**src/rtl/seq_packet_builder_if.sv**
```systemverilog
// Payload-in / word-out bundle for seq_packet_builder.
// PKT_SEQ_SKIP_EN adds the seqSkip request field.
interface seq_packet_builder_if #(
    parameter int MAX_BYTES = 37
);
    logic [0:8*MAX_BYTES-1] payloadIn;
    logic [5:0]             payloadLen;
    logic [15:0]            streamId;
    logic                   payloadIn_val;
    logic                   payloadIn_ready;
    logic [31:0]            dataOut;
    logic                   dataOut_val;
    logic                   dataOut_ready;
    logic                   dataOut_last;
    logic                   dropErr;
`ifdef PKT_SEQ_SKIP_EN
    logic                   seqSkip;

    modport master (
        output payloadIn, payloadLen, streamId, payloadIn_val, seqSkip, dataOut_ready,
        input  payloadIn_ready, dataOut, dataOut_val, dataOut_last, dropErr
    );
    modport slave (
        input  payloadIn, payloadLen, streamId, payloadIn_val, seqSkip, dataOut_ready,
        output payloadIn_ready, dataOut, dataOut_val, dataOut_last, dropErr
    );
`else
    modport master (
        output payloadIn, payloadLen, streamId, payloadIn_val, dataOut_ready,
        input  payloadIn_ready, dataOut, dataOut_val, dataOut_last, dropErr
    );
    modport slave (
        input  payloadIn, payloadLen, streamId, payloadIn_val, dataOut_ready,
        output payloadIn_ready, dataOut, dataOut_val, dataOut_last, dropErr
    );
`endif
endinterface

```
**src/rtl/seq_packet_builder.sv**
```systemverilog
// Builds a sequenced packet (2 header words + payload words) from one payload request.
// Optional PKT_SEQ_SKIP_EN: seqSkip input advances the stream counter by 2 instead of 1.
module seq_packet_builder #(
    parameter int MAX_BYTES   = 37,
    parameter int NUM_STREAMS = 32
) (
    input  logic                  clk,
    input  logic                  reset_b,
    seq_packet_builder_if.slave   bus
);
    localparam int MAX_WORDS = (MAX_BYTES + 3) / 4;
    localparam int PAD_BITS  = 32 * MAX_WORDS;
    localparam int IDX_W     = $clog2(NUM_STREAMS);
    localparam int WI_W      = $clog2(MAX_WORDS + 1);

    typedef enum logic [1:0] {IDLE, HDR0, HDR1, DATA} state_t;

    state_t              state, state_nxt;
    logic [31:0]         seqs [NUM_STREAMS];
    logic [0:PAD_BITS-1] cap_payload, masked;
    logic [5:0]          cap_len;
    logic [31:0]         cap_seq, seq_new;
    logic [WI_W-1:0]     word_idx, word_idx_nxt, nwords;
    logic [31:0]         out_q, out_nxt, cur_word;
    logic                val_q, val_nxt, last_q, last_nxt, drop_q, ready_q;
    logic                accept, drop, fire, legal;
    logic [15:0]         tot_len;
    logic [IDX_W-1:0]    idx;

    assign idx     = bus.streamId[IDX_W-1:0];
    assign legal   = (bus.payloadLen != 6'd0) && (bus.payloadLen <= 6'(MAX_BYTES));
    assign tot_len = 16'(bus.payloadLen) + 16'd8;
    assign fire    = val_q & bus.dataOut_ready;
    assign nwords  = WI_W'((cap_len + 6'd3) >> 2);
    assign cur_word = cap_payload[{word_idx, 5'd0} +: 32];

`ifdef PKT_SEQ_SKIP_EN
    assign seq_new = seqs[idx] + (bus.seqSkip ? 32'd2 : 32'd1);
`else
    assign seq_new = seqs[idx] + 32'd1;
`endif

    // Bytes past payloadLen are zeroed at capture so data words need no masking.
    always_comb begin
        masked = '0;
        for (int k = 0; k < MAX_BYTES; k++)
            if (k < int'(bus.payloadLen)) masked[8*k +: 8] = bus.payloadIn[8*k +: 8];
    end

    always_comb begin
        state_nxt    = state;
        out_nxt      = out_q;
        val_nxt      = val_q;
        last_nxt     = last_q;
        word_idx_nxt = word_idx;
        accept       = 1'b0;
        drop         = 1'b0;
        case (state)
            IDLE: if (bus.payloadIn_val && ready_q) begin
                if (legal) begin
                    accept       = 1'b1;
                    state_nxt    = HDR0;
                    out_nxt      = {tot_len[7:0], tot_len[15:8], bus.streamId[7:0], bus.streamId[15:8]};
                    val_nxt      = 1'b1;
                    last_nxt     = 1'b0;
                    word_idx_nxt = '0;
                end else begin
                    drop = 1'b1;
                end
            end
            HDR0: if (fire) begin
                state_nxt = HDR1;
                out_nxt   = {cap_seq[7:0], cap_seq[15:8], cap_seq[23:16], cap_seq[31:24]};
            end
            HDR1, DATA: if (fire) begin
                if (last_q) begin
                    state_nxt = IDLE;
                    out_nxt   = '0;
                    val_nxt   = 1'b0;
                    last_nxt  = 1'b0;
                end else begin
                    state_nxt    = DATA;
                    out_nxt      = cur_word;
                    last_nxt     = (word_idx == nwords - 1'b1);
                    word_idx_nxt = word_idx + 1'b1;
                end
            end
            default: state_nxt = IDLE;
        endcase
    end

    always_ff @(posedge clk or negedge reset_b) begin
        if (!reset_b) begin
            state       <= IDLE;
            for (int i = 0; i < NUM_STREAMS; i++) seqs[i] <= '0;
            cap_payload <= '0;
            cap_len     <= '0;
            cap_seq     <= '0;
            word_idx    <= '0;
            out_q       <= '0;
            val_q       <= 1'b0;
            last_q      <= 1'b0;
            drop_q      <= 1'b0;
            ready_q     <= 1'b0;
        end else begin
            state    <= state_nxt;
            word_idx <= word_idx_nxt;
            out_q    <= out_nxt;
            val_q    <= val_nxt;
            last_q   <= last_nxt;
            drop_q   <= drop;
            ready_q  <= (state_nxt == IDLE);
            if (accept) begin
                cap_payload <= masked;
                cap_len     <= bus.payloadLen;
                cap_seq     <= seq_new;
                seqs[idx]   <= seq_new;
            end
        end
    end

    assign bus.payloadIn_ready = ready_q;
    assign bus.dataOut         = out_q;
    assign bus.dataOut_val     = val_q;
    assign bus.dataOut_last    = last_q;
    assign bus.dropErr         = drop_q;
endmodule

```
**src/flat_wrapper.sv**
```systemverilog
// flat-port wrapper written by rule: the top's interface ports become plain ports
module seq_packet_builder_flat 
#(
    parameter int MAX_BYTES   = 37,
    parameter int NUM_STREAMS = 32
)
  (clk, reset_b, bus_payloadIn, bus_payloadLen, bus_streamId, bus_payloadIn_val, bus_dataOut_ready, bus_payloadIn_ready, bus_dataOut, bus_dataOut_val, bus_dataOut_last, bus_dropErr);
  seq_packet_builder_if #(.MAX_BYTES(MAX_BYTES)) bus_i ();
  input  logic clk;
  input  logic reset_b;
  input wire logic [$bits(bus_i.payloadIn)-1:0] bus_payloadIn;
  input wire logic [$bits(bus_i.payloadLen)-1:0] bus_payloadLen;
  input wire logic [$bits(bus_i.streamId)-1:0] bus_streamId;
  input wire logic [$bits(bus_i.payloadIn_val)-1:0] bus_payloadIn_val;
  input wire logic [$bits(bus_i.dataOut_ready)-1:0] bus_dataOut_ready;
  output wire logic [$bits(bus_i.payloadIn_ready)-1:0] bus_payloadIn_ready;
  output wire logic [$bits(bus_i.dataOut)-1:0] bus_dataOut;
  output wire logic [$bits(bus_i.dataOut_val)-1:0] bus_dataOut_val;
  output wire logic [$bits(bus_i.dataOut_last)-1:0] bus_dataOut_last;
  output wire logic [$bits(bus_i.dropErr)-1:0] bus_dropErr;
  assign bus_i.payloadIn = bus_payloadIn;
  assign bus_i.payloadLen = bus_payloadLen;
  assign bus_i.streamId = bus_streamId;
  assign bus_i.payloadIn_val = bus_payloadIn_val;
  assign bus_i.dataOut_ready = bus_dataOut_ready;
  assign bus_payloadIn_ready = bus_i.payloadIn_ready;
  assign bus_dataOut = bus_i.dataOut;
  assign bus_dataOut_val = bus_i.dataOut_val;
  assign bus_dataOut_last = bus_i.dataOut_last;
  assign bus_dropErr = bus_i.dropErr;
  seq_packet_builder #(.MAX_BYTES(MAX_BYTES), .NUM_STREAMS(NUM_STREAMS)) u_core (.clk(clk), .reset_b(reset_b), .bus(bus_i));
endmodule
```
**config.mk**
```make
export PLATFORM = ihp-sg13g2
export DESIGN_NAME = seq_packet_builder_flat
export DESIGN_NICKNAME = d
export VERILOG_FILES = /design/src/rtl/seq_packet_builder_if.sv /design/src/rtl/seq_packet_builder.sv /design/src/flat_wrapper.sv
export SDC_FILE = /design/constraint.sdc
export NUM_CORES = 2
export LEC_CHECK = 0
export BUFFER_PORTS_ARGS = -buffer_cell sg13g2_buf_2
export CORE_ASPECT_RATIO = 0.8
export CORE_MARGIN = 24
export CORE_UTILIZATION = 40
export DETAILED_ROUTE_END_ITERATION = 6
export MAX_ROUTING_LAYER = Metal4
export PLACE_DENSITY = 0.66
export SYNTH_ARGS = -nofsm -noshare
export SYNTH_HDL_FRONTEND = slang
export SYNTH_SLANG_ARGS = --single-unit
export TNS_END_PERCENT = 50
```
**constraint.sdc**
```tcl
create_clock -name clk -period 2.8 [get_ports clk]
set_input_delay 0.28 -clock clk [delete_from_list [all_inputs] [get_ports clk]]
set_output_delay 0.28 -clock clk [all_outputs]
set_load 0.02 [all_outputs]
```
==> report_table.html <==
<table>
<tr><th>Metric</th><th>Value</th></tr>
<tr><th colspan="2">Outcome</th></tr>
<tr><td>Result of the run</td><td>complete, but fails checks</td></tr>
<tr><td>Failing checks</td><td>max-fanout violations</td></tr>
<tr><th colspan="2">Route</th></tr>
<tr><td>Total wirelength of the detailed-routed design</td><td>429,000 um</td></tr>
<tr><td>Iteration count of the initial detailed-routing pass</td><td>6</td></tr>
<tr><td>Antenna violation net count after detailed routing</td><td>0</td></tr>
<tr><td>Post-detailed-route DRC marker count</td><td>0</td></tr>
<tr><td>Via total after detailed routing</td><td>75,100</td></tr>
<tr><td>Detailed Route Iter0 Violations</td><td>6,760</td></tr>
<tr><td>Vias per cell</td><td>7.27</td></tr>
<tr><td>Post-detailed-route wirelength per cell</td><td>41.6 um</td></tr>
<tr><th colspan="2">STA</th></tr>
<tr><td>Setup-violating endpoint count in the final report</td><td>0</td></tr>
<tr><td>Final Hold Viols</td><td>0</td></tr>
<tr><td>Least-Margin Pin Slew</td><td>1.05 ns</td></tr>
<tr><td>Worst slack on hold paths</td><td>0.185 ns</td></tr>
<tr><td>Max Clock Freq</td><td>363 MHz</td></tr>
<tr><td>Slew Viols, Final</td><td>0</td></tr>
<tr><td>Pins over their fanout limit</td><td>1</td></tr>
<tr><td>Unrepaired setup endpoints after global routing</td><td>false</td></tr>
<tr><td>Sum of negative setup slack</td><td>0 ns</td></tr>
<tr><td>Worst slew margin</td><td>58.3%</td></tr>
<tr><td>Fraction of the cycle the final worst path needs</td><td>98.5%</td></tr>
<tr><td>Largest clock skew in the final design</td><td>0.0186 ns</td></tr>
<tr><td>Tmin final</td><td>2.76 ns</td></tr>
<tr><th colspan="2">Finish</th></tr>
<tr><td>Antenna Cells</td><td>0</td></tr>
<tr><td>Area overhead of the layout relative to synthesis</td><td>16.8%</td></tr>
<tr><td>Count of non-filler cells in the finished layout</td><td>10,300</td></tr>
<tr><td>Share of layout cells above drive strength 1</td><td>13.2%</td></tr>
<tr><td>Area used by multi-input combinational logic</td><td>58,800 um2</td></tr>
<tr><td># nets final</td><td>10,600</td></tr>
<tr><td>Layout filler cell count</td><td>20,100</td></tr>
<tr><td>Register area</td><td>68,600 um2</td></tr>
<tr><td>Final design area excluding fillers</td><td>168,000 um2</td></tr>
<tr><th colspan="2">Worst setup path</th></tr>
<tr><td>Buffering stage count on the worst path with inverters included</td><td>12</td></tr>
<tr><td>Critical R2R Capture</td><td>u_core.seqs[766]</td></tr>
<tr><td>Flop-to-flop setup slack</td><td>0.29 ns</td></tr>
<tr><td>CP Launch Point</td><td>bus_streamId[1]</td></tr>
<tr><td>Ordered cell list for the critical path</td><td>buf_2, buf_8, buf_8, buf_1, buf_1, mux2_1, nand3_1, nand4_1, nor4_2, buf_2, nor4_1, buf_2, nand3_1, buf_8, buf_8, buf_8, buf_16, buf_1, o21ai_1, o21ai_1</td></tr>
<tr><td>Data arrival, critical path</td><td>3.06 ns</td></tr>
<tr><td>Worst Reg-to-Reg Cells</td><td>11</td></tr>
<tr><td>Largest incremental delay on the critical path</td><td>0.24 ns</td></tr>
<tr><td>Worst setup SP type</td><td>primary input</td></tr>
<tr><td>Cell type group with the largest total delay on the critical path</td><td>buffers and inverters</td></tr>
<tr><td>WS Path Type</td><td>primary input to flip-flop</td></tr>
<tr><td>Worst setup EP type</td><td>flip-flop</td></tr>
<tr><td>Reg2Reg Launch Point</td><td>u_core.bus.payloadIn_ready</td></tr>
<tr><td>Dominant cell type by count on the critical path</td><td>sg13g2_buf_8</td></tr>
<tr><td>Data required time of the critical path</td><td>3.10 ns</td></tr>
<tr><td>Slowest cell on the critical path</td><td>sg13g2_buf_1</td></tr>
<tr><td>CP Max Fanout</td><td>8</td></tr>
<tr><th colspan="2">Power</th></tr>
<tr><td>Power density over the cells</td><td>346 nW/um2</td></tr>
<tr><td>VDD IR-drop max</td><td>0.0173 V</td></tr>
<tr><td>Cell leakage power</td><td>13,100 nW</td></tr>
<tr><th colspan="2">Hold path</th></tr>
<tr><td>Hold path startpoint</td><td>bus_streamId[8]</td></tr>
<tr><td>Hold Crit Endpoint</td><td>u_core.bus.dataOut[0]</td></tr>
<tr><td>Worst Hold Depth</td><td>4</td></tr>
<tr><td>Path type of the worst min-delay path</td><td>primary input to flip-flop</td></tr>
<tr><th colspan="2">Yosys</th></tr>
<tr><td>Number of instances in the synthesized netlist</td><td>8,541</td></tr>
<tr><td>Number of nets produced by synthesis</td><td>8,863</td></tr>
<tr><td>Post-synthesis register bit count</td><td>1,400</td></tr>
<tr><td>Number of library cell types mapped by synthesis</td><td>36</td></tr>
<tr><td>Mean area per synthesized cell</td><td>16.8 um2</td></tr>
<tr><td>Register area share after synthesis</td><td>47.7%</td></tr>
<tr><td>Synthesis warning total</td><td>1</td></tr>
<tr><td>Area of the mapped netlist</td><td>144,000 um2</td></tr>
<tr><td>Commonest register cell after synthesis</td><td>sg13g2_dfrbpq_1</td></tr>
<tr><th colspan="2">Place</th></tr>
<tr><td>Number of cells in the design after placement</td><td>9,783</td></tr>
<tr><td>Port-buffer cells</td><td>357</td></tr>
<tr><td>Detailed placer's ending HPWL</td><td>328,000 um</td></tr>
<tr><td>GPL Wtd Cong</td><td>0.673</td></tr>
<tr><td>Cell Area, Placed</td><td>152,000 um2</td></tr>
<tr><th colspan="2">Global routing</th></tr>
<tr><td>Pin count of the biggest net entering global routing</td><td>17</td></tr>
<tr><td>Total routing resource utilization after global routing</td><td>17.4%</td></tr>
<tr><td>Number of global-route vias before repair</td><td>73,200</td></tr>
<tr><td>GRT overflow</td><td>0</td></tr>
<tr><td>Global-route wire length before repair</td><td>611,000 um</td></tr>
<tr><td>Initial antenna violation count</td><td>2</td></tr>
<tr><th colspan="2">Floorplanning</th></tr>
<tr><td>Floorplan Core Area</td><td>357,000 um2</td></tr>
<tr><td>Taps Inserted</td><td>0</td></tr>
<tr><td>Initial core utilization</td><td>40.3%</td></tr>
<tr><td>Die boundary width</td><td>718 um</td></tr>
<tr><td>Row count</td><td>141</td></tr>
<tr><td>Die area</td><td>419,000 um2</td></tr>
<tr><td>Height of the chip</td><td>584 um</td></tr>
<tr><td>Io pins</td><td>358</td></tr>
<tr><th colspan="2">Clock network</th></tr>
<tr><td>Cts bufs inserted</td><td>224</td></tr>
<tr><td>Latest clock arrival within the worst-skew pair</td><td>0.46 ns</td></tr>
<tr><td>H-tree levels</td><td>5</td></tr>
<tr><td>Clk slew on worst S/H paths</td><td>0.03 ns</td></tr>
<tr><td>Largest buffer count on any clock path</td><td>4</td></tr>
<tr><td>CTS tree</td><td>done</td></tr>
<tr><td>Count of clock tree sinks</td><td>1,400</td></tr>
<tr><td>Cell at the root of the clock tree</td><td>sg13g2_buf_16</td></tr>
<tr><th colspan="2">Flow run</th></tr>
<tr><td>Maxcap violations</td><td>0</td></tr>
</table>
==> cell type report <==
type	instances	share of cell area (%)
Clock buffer	239	6.46
Inverter	303	0.983
Multi-Input combinational cell	5755	35.0
Sequential cell	1400	40.9
Timing Repair Buffer	2625	16.7
==> logic make-up (layout without fill, tap and decap cells) <==
| family | after synthesis | after routing | synth area share (%) |
|---|---|---|---|
| AOI/OAI and AO/OA | 1867 | 1867 | 12.1 |
| xor gates and xnor gates | 19 | 19 | 0.192 |
| buffers and inverters | 1386 | 3167 | 11.4 |
| DFF | 1400 | 1400 | 47.7 |
| muxes | 598 | 598 | 8.64 |
| and+or+nand+nor | 3271 | 3271 | 20.0 |
==> layer usage <==
metal / routed length (um) / track usage [%]
Metal5: 0 / -
Metal4: 33700 / 0.953
Metal3: 209000 / 22.4
Metal2: 187000 / 27.7
==> how the worst max path moves through the flow <==
stage          slack (ns)  cells after the start                  to
3_3_place_gp        -0.12                     18    u_core.seqs[958]
4_1_cts              0.15                     19  u_core.cap_seq[18]
5_1_grt              0.02                     20  u_core.cap_seq[18]
3_5_place_dp        -0.42                     19  u_core.cap_seq[18]
6_report             0.04                     20  u_core.cap_seq[18]
2_1_floorplan        0.79                     17    u_core.seqs[541]
==> power breakdown <==
part	internal [W]	switching, W
Sequential	0.0304	0.000967
Clock	0.0124	0.00657
Combinational	0.00337	0.00433
==> cell usage after synthesis (all sizes together), types with 27 or more instances <==
library cell	count	share of area [%]
mux4	78	2.1
nand3	1049	6.6
a21oi	46	0.31
or3	35	0.31
nor2	395	2.0
inv	303	1.1
o21ai	1624	10
a22oi	186	1.4
buf	1083	10
nand4	264	2.0
dfrbpq	1400	48
or4	187	1.9
nor4	38	0.42
nor2b	27	0.18
mux2	520	6.6
nand2	1213	6.1
==> metrics by stage <==
step / power, W / setup WS, ns / util [%]
global placement: 0.0385 / -0.116 / 42.6
detailed placement: 0.0387 / -0.423 / 42.6
floorplan: 0.0358 / 0.787 / -
finish: 0.0581 / 0.0434 / 47.0
global route: 0.0593 / 0.0178 / 47.0
CTS: 0.0576 / 0.147 / 47.0
==> tightest hold or removal path, delay by kind of cell <==
| family | cells | cell delay [ns] |
|---|---|---|
| compound gates | 2 | 0.14 |
| buf+inv | 1 | 0.05 |
| mux | 1 | 0.09 |
==> placed cells by master (no fill, tap or decap), types with 78 or more instances in the layout <==
| cell type | synthesis | final |
|---|---|---|
| sg13g2_buf_4 | 260 | 151 |
| sg13g2_o21ai_1 | 1624 | 1624 |
| sg13g2_buf_1 | 297 | 1232 |
| sg13g2_or4_1 | 187 | 187 |
| sg13g2_nand3_1 | 1049 | 1049 |
| sg13g2_mux2_1 | 520 | 520 |
| sg13g2_buf_16 | 15 | 247 |
| sg13g2_dlygate4sd3_1 | 0 | 298 |
| sg13g2_a22oi_1 | 186 | 186 |
| sg13g2_inv_1 | 303 | 303 |
| sg13g2_dfrbpq_1 | 1400 | 1400 |
| sg13g2_buf_8 | 236 | 213 |
| sg13g2_nor2_1 | 393 | 393 |
| sg13g2_buf_2 | 275 | 723 |
| sg13g2_nand4_1 | 264 | 264 |
| sg13g2_mux4_1 | 78 | 78 |
| sg13g2_nand2_1 | 1213 | 1213 |
==> registers in the layout (all words and copies together), names as in the netlist <==
register                    count
u_core.seqs                  1024
u_core.cap_payload            296
u_core.bus.dataOut             32
u_core.cap_seq                 32
u_core.cap_len                  6
u_core.word_idx                 4
u_core.state                    2
u_core.bus.dataOut_last         1
u_core.bus.dataOut_val          1
u_core.bus.dropErr              1
u_core.bus.payloadIn_ready      1
==> timing repair <==
item / CTS / global route
gates resized for setup: 0 / 0
hold endpoints to repair: 297 / 0
setup buffers: 0 / 2
endpoints found under the setup margin: 0 / 1
hold buffers: 298 / 0
Note: power is estimated with default switching activity, not from simulation.
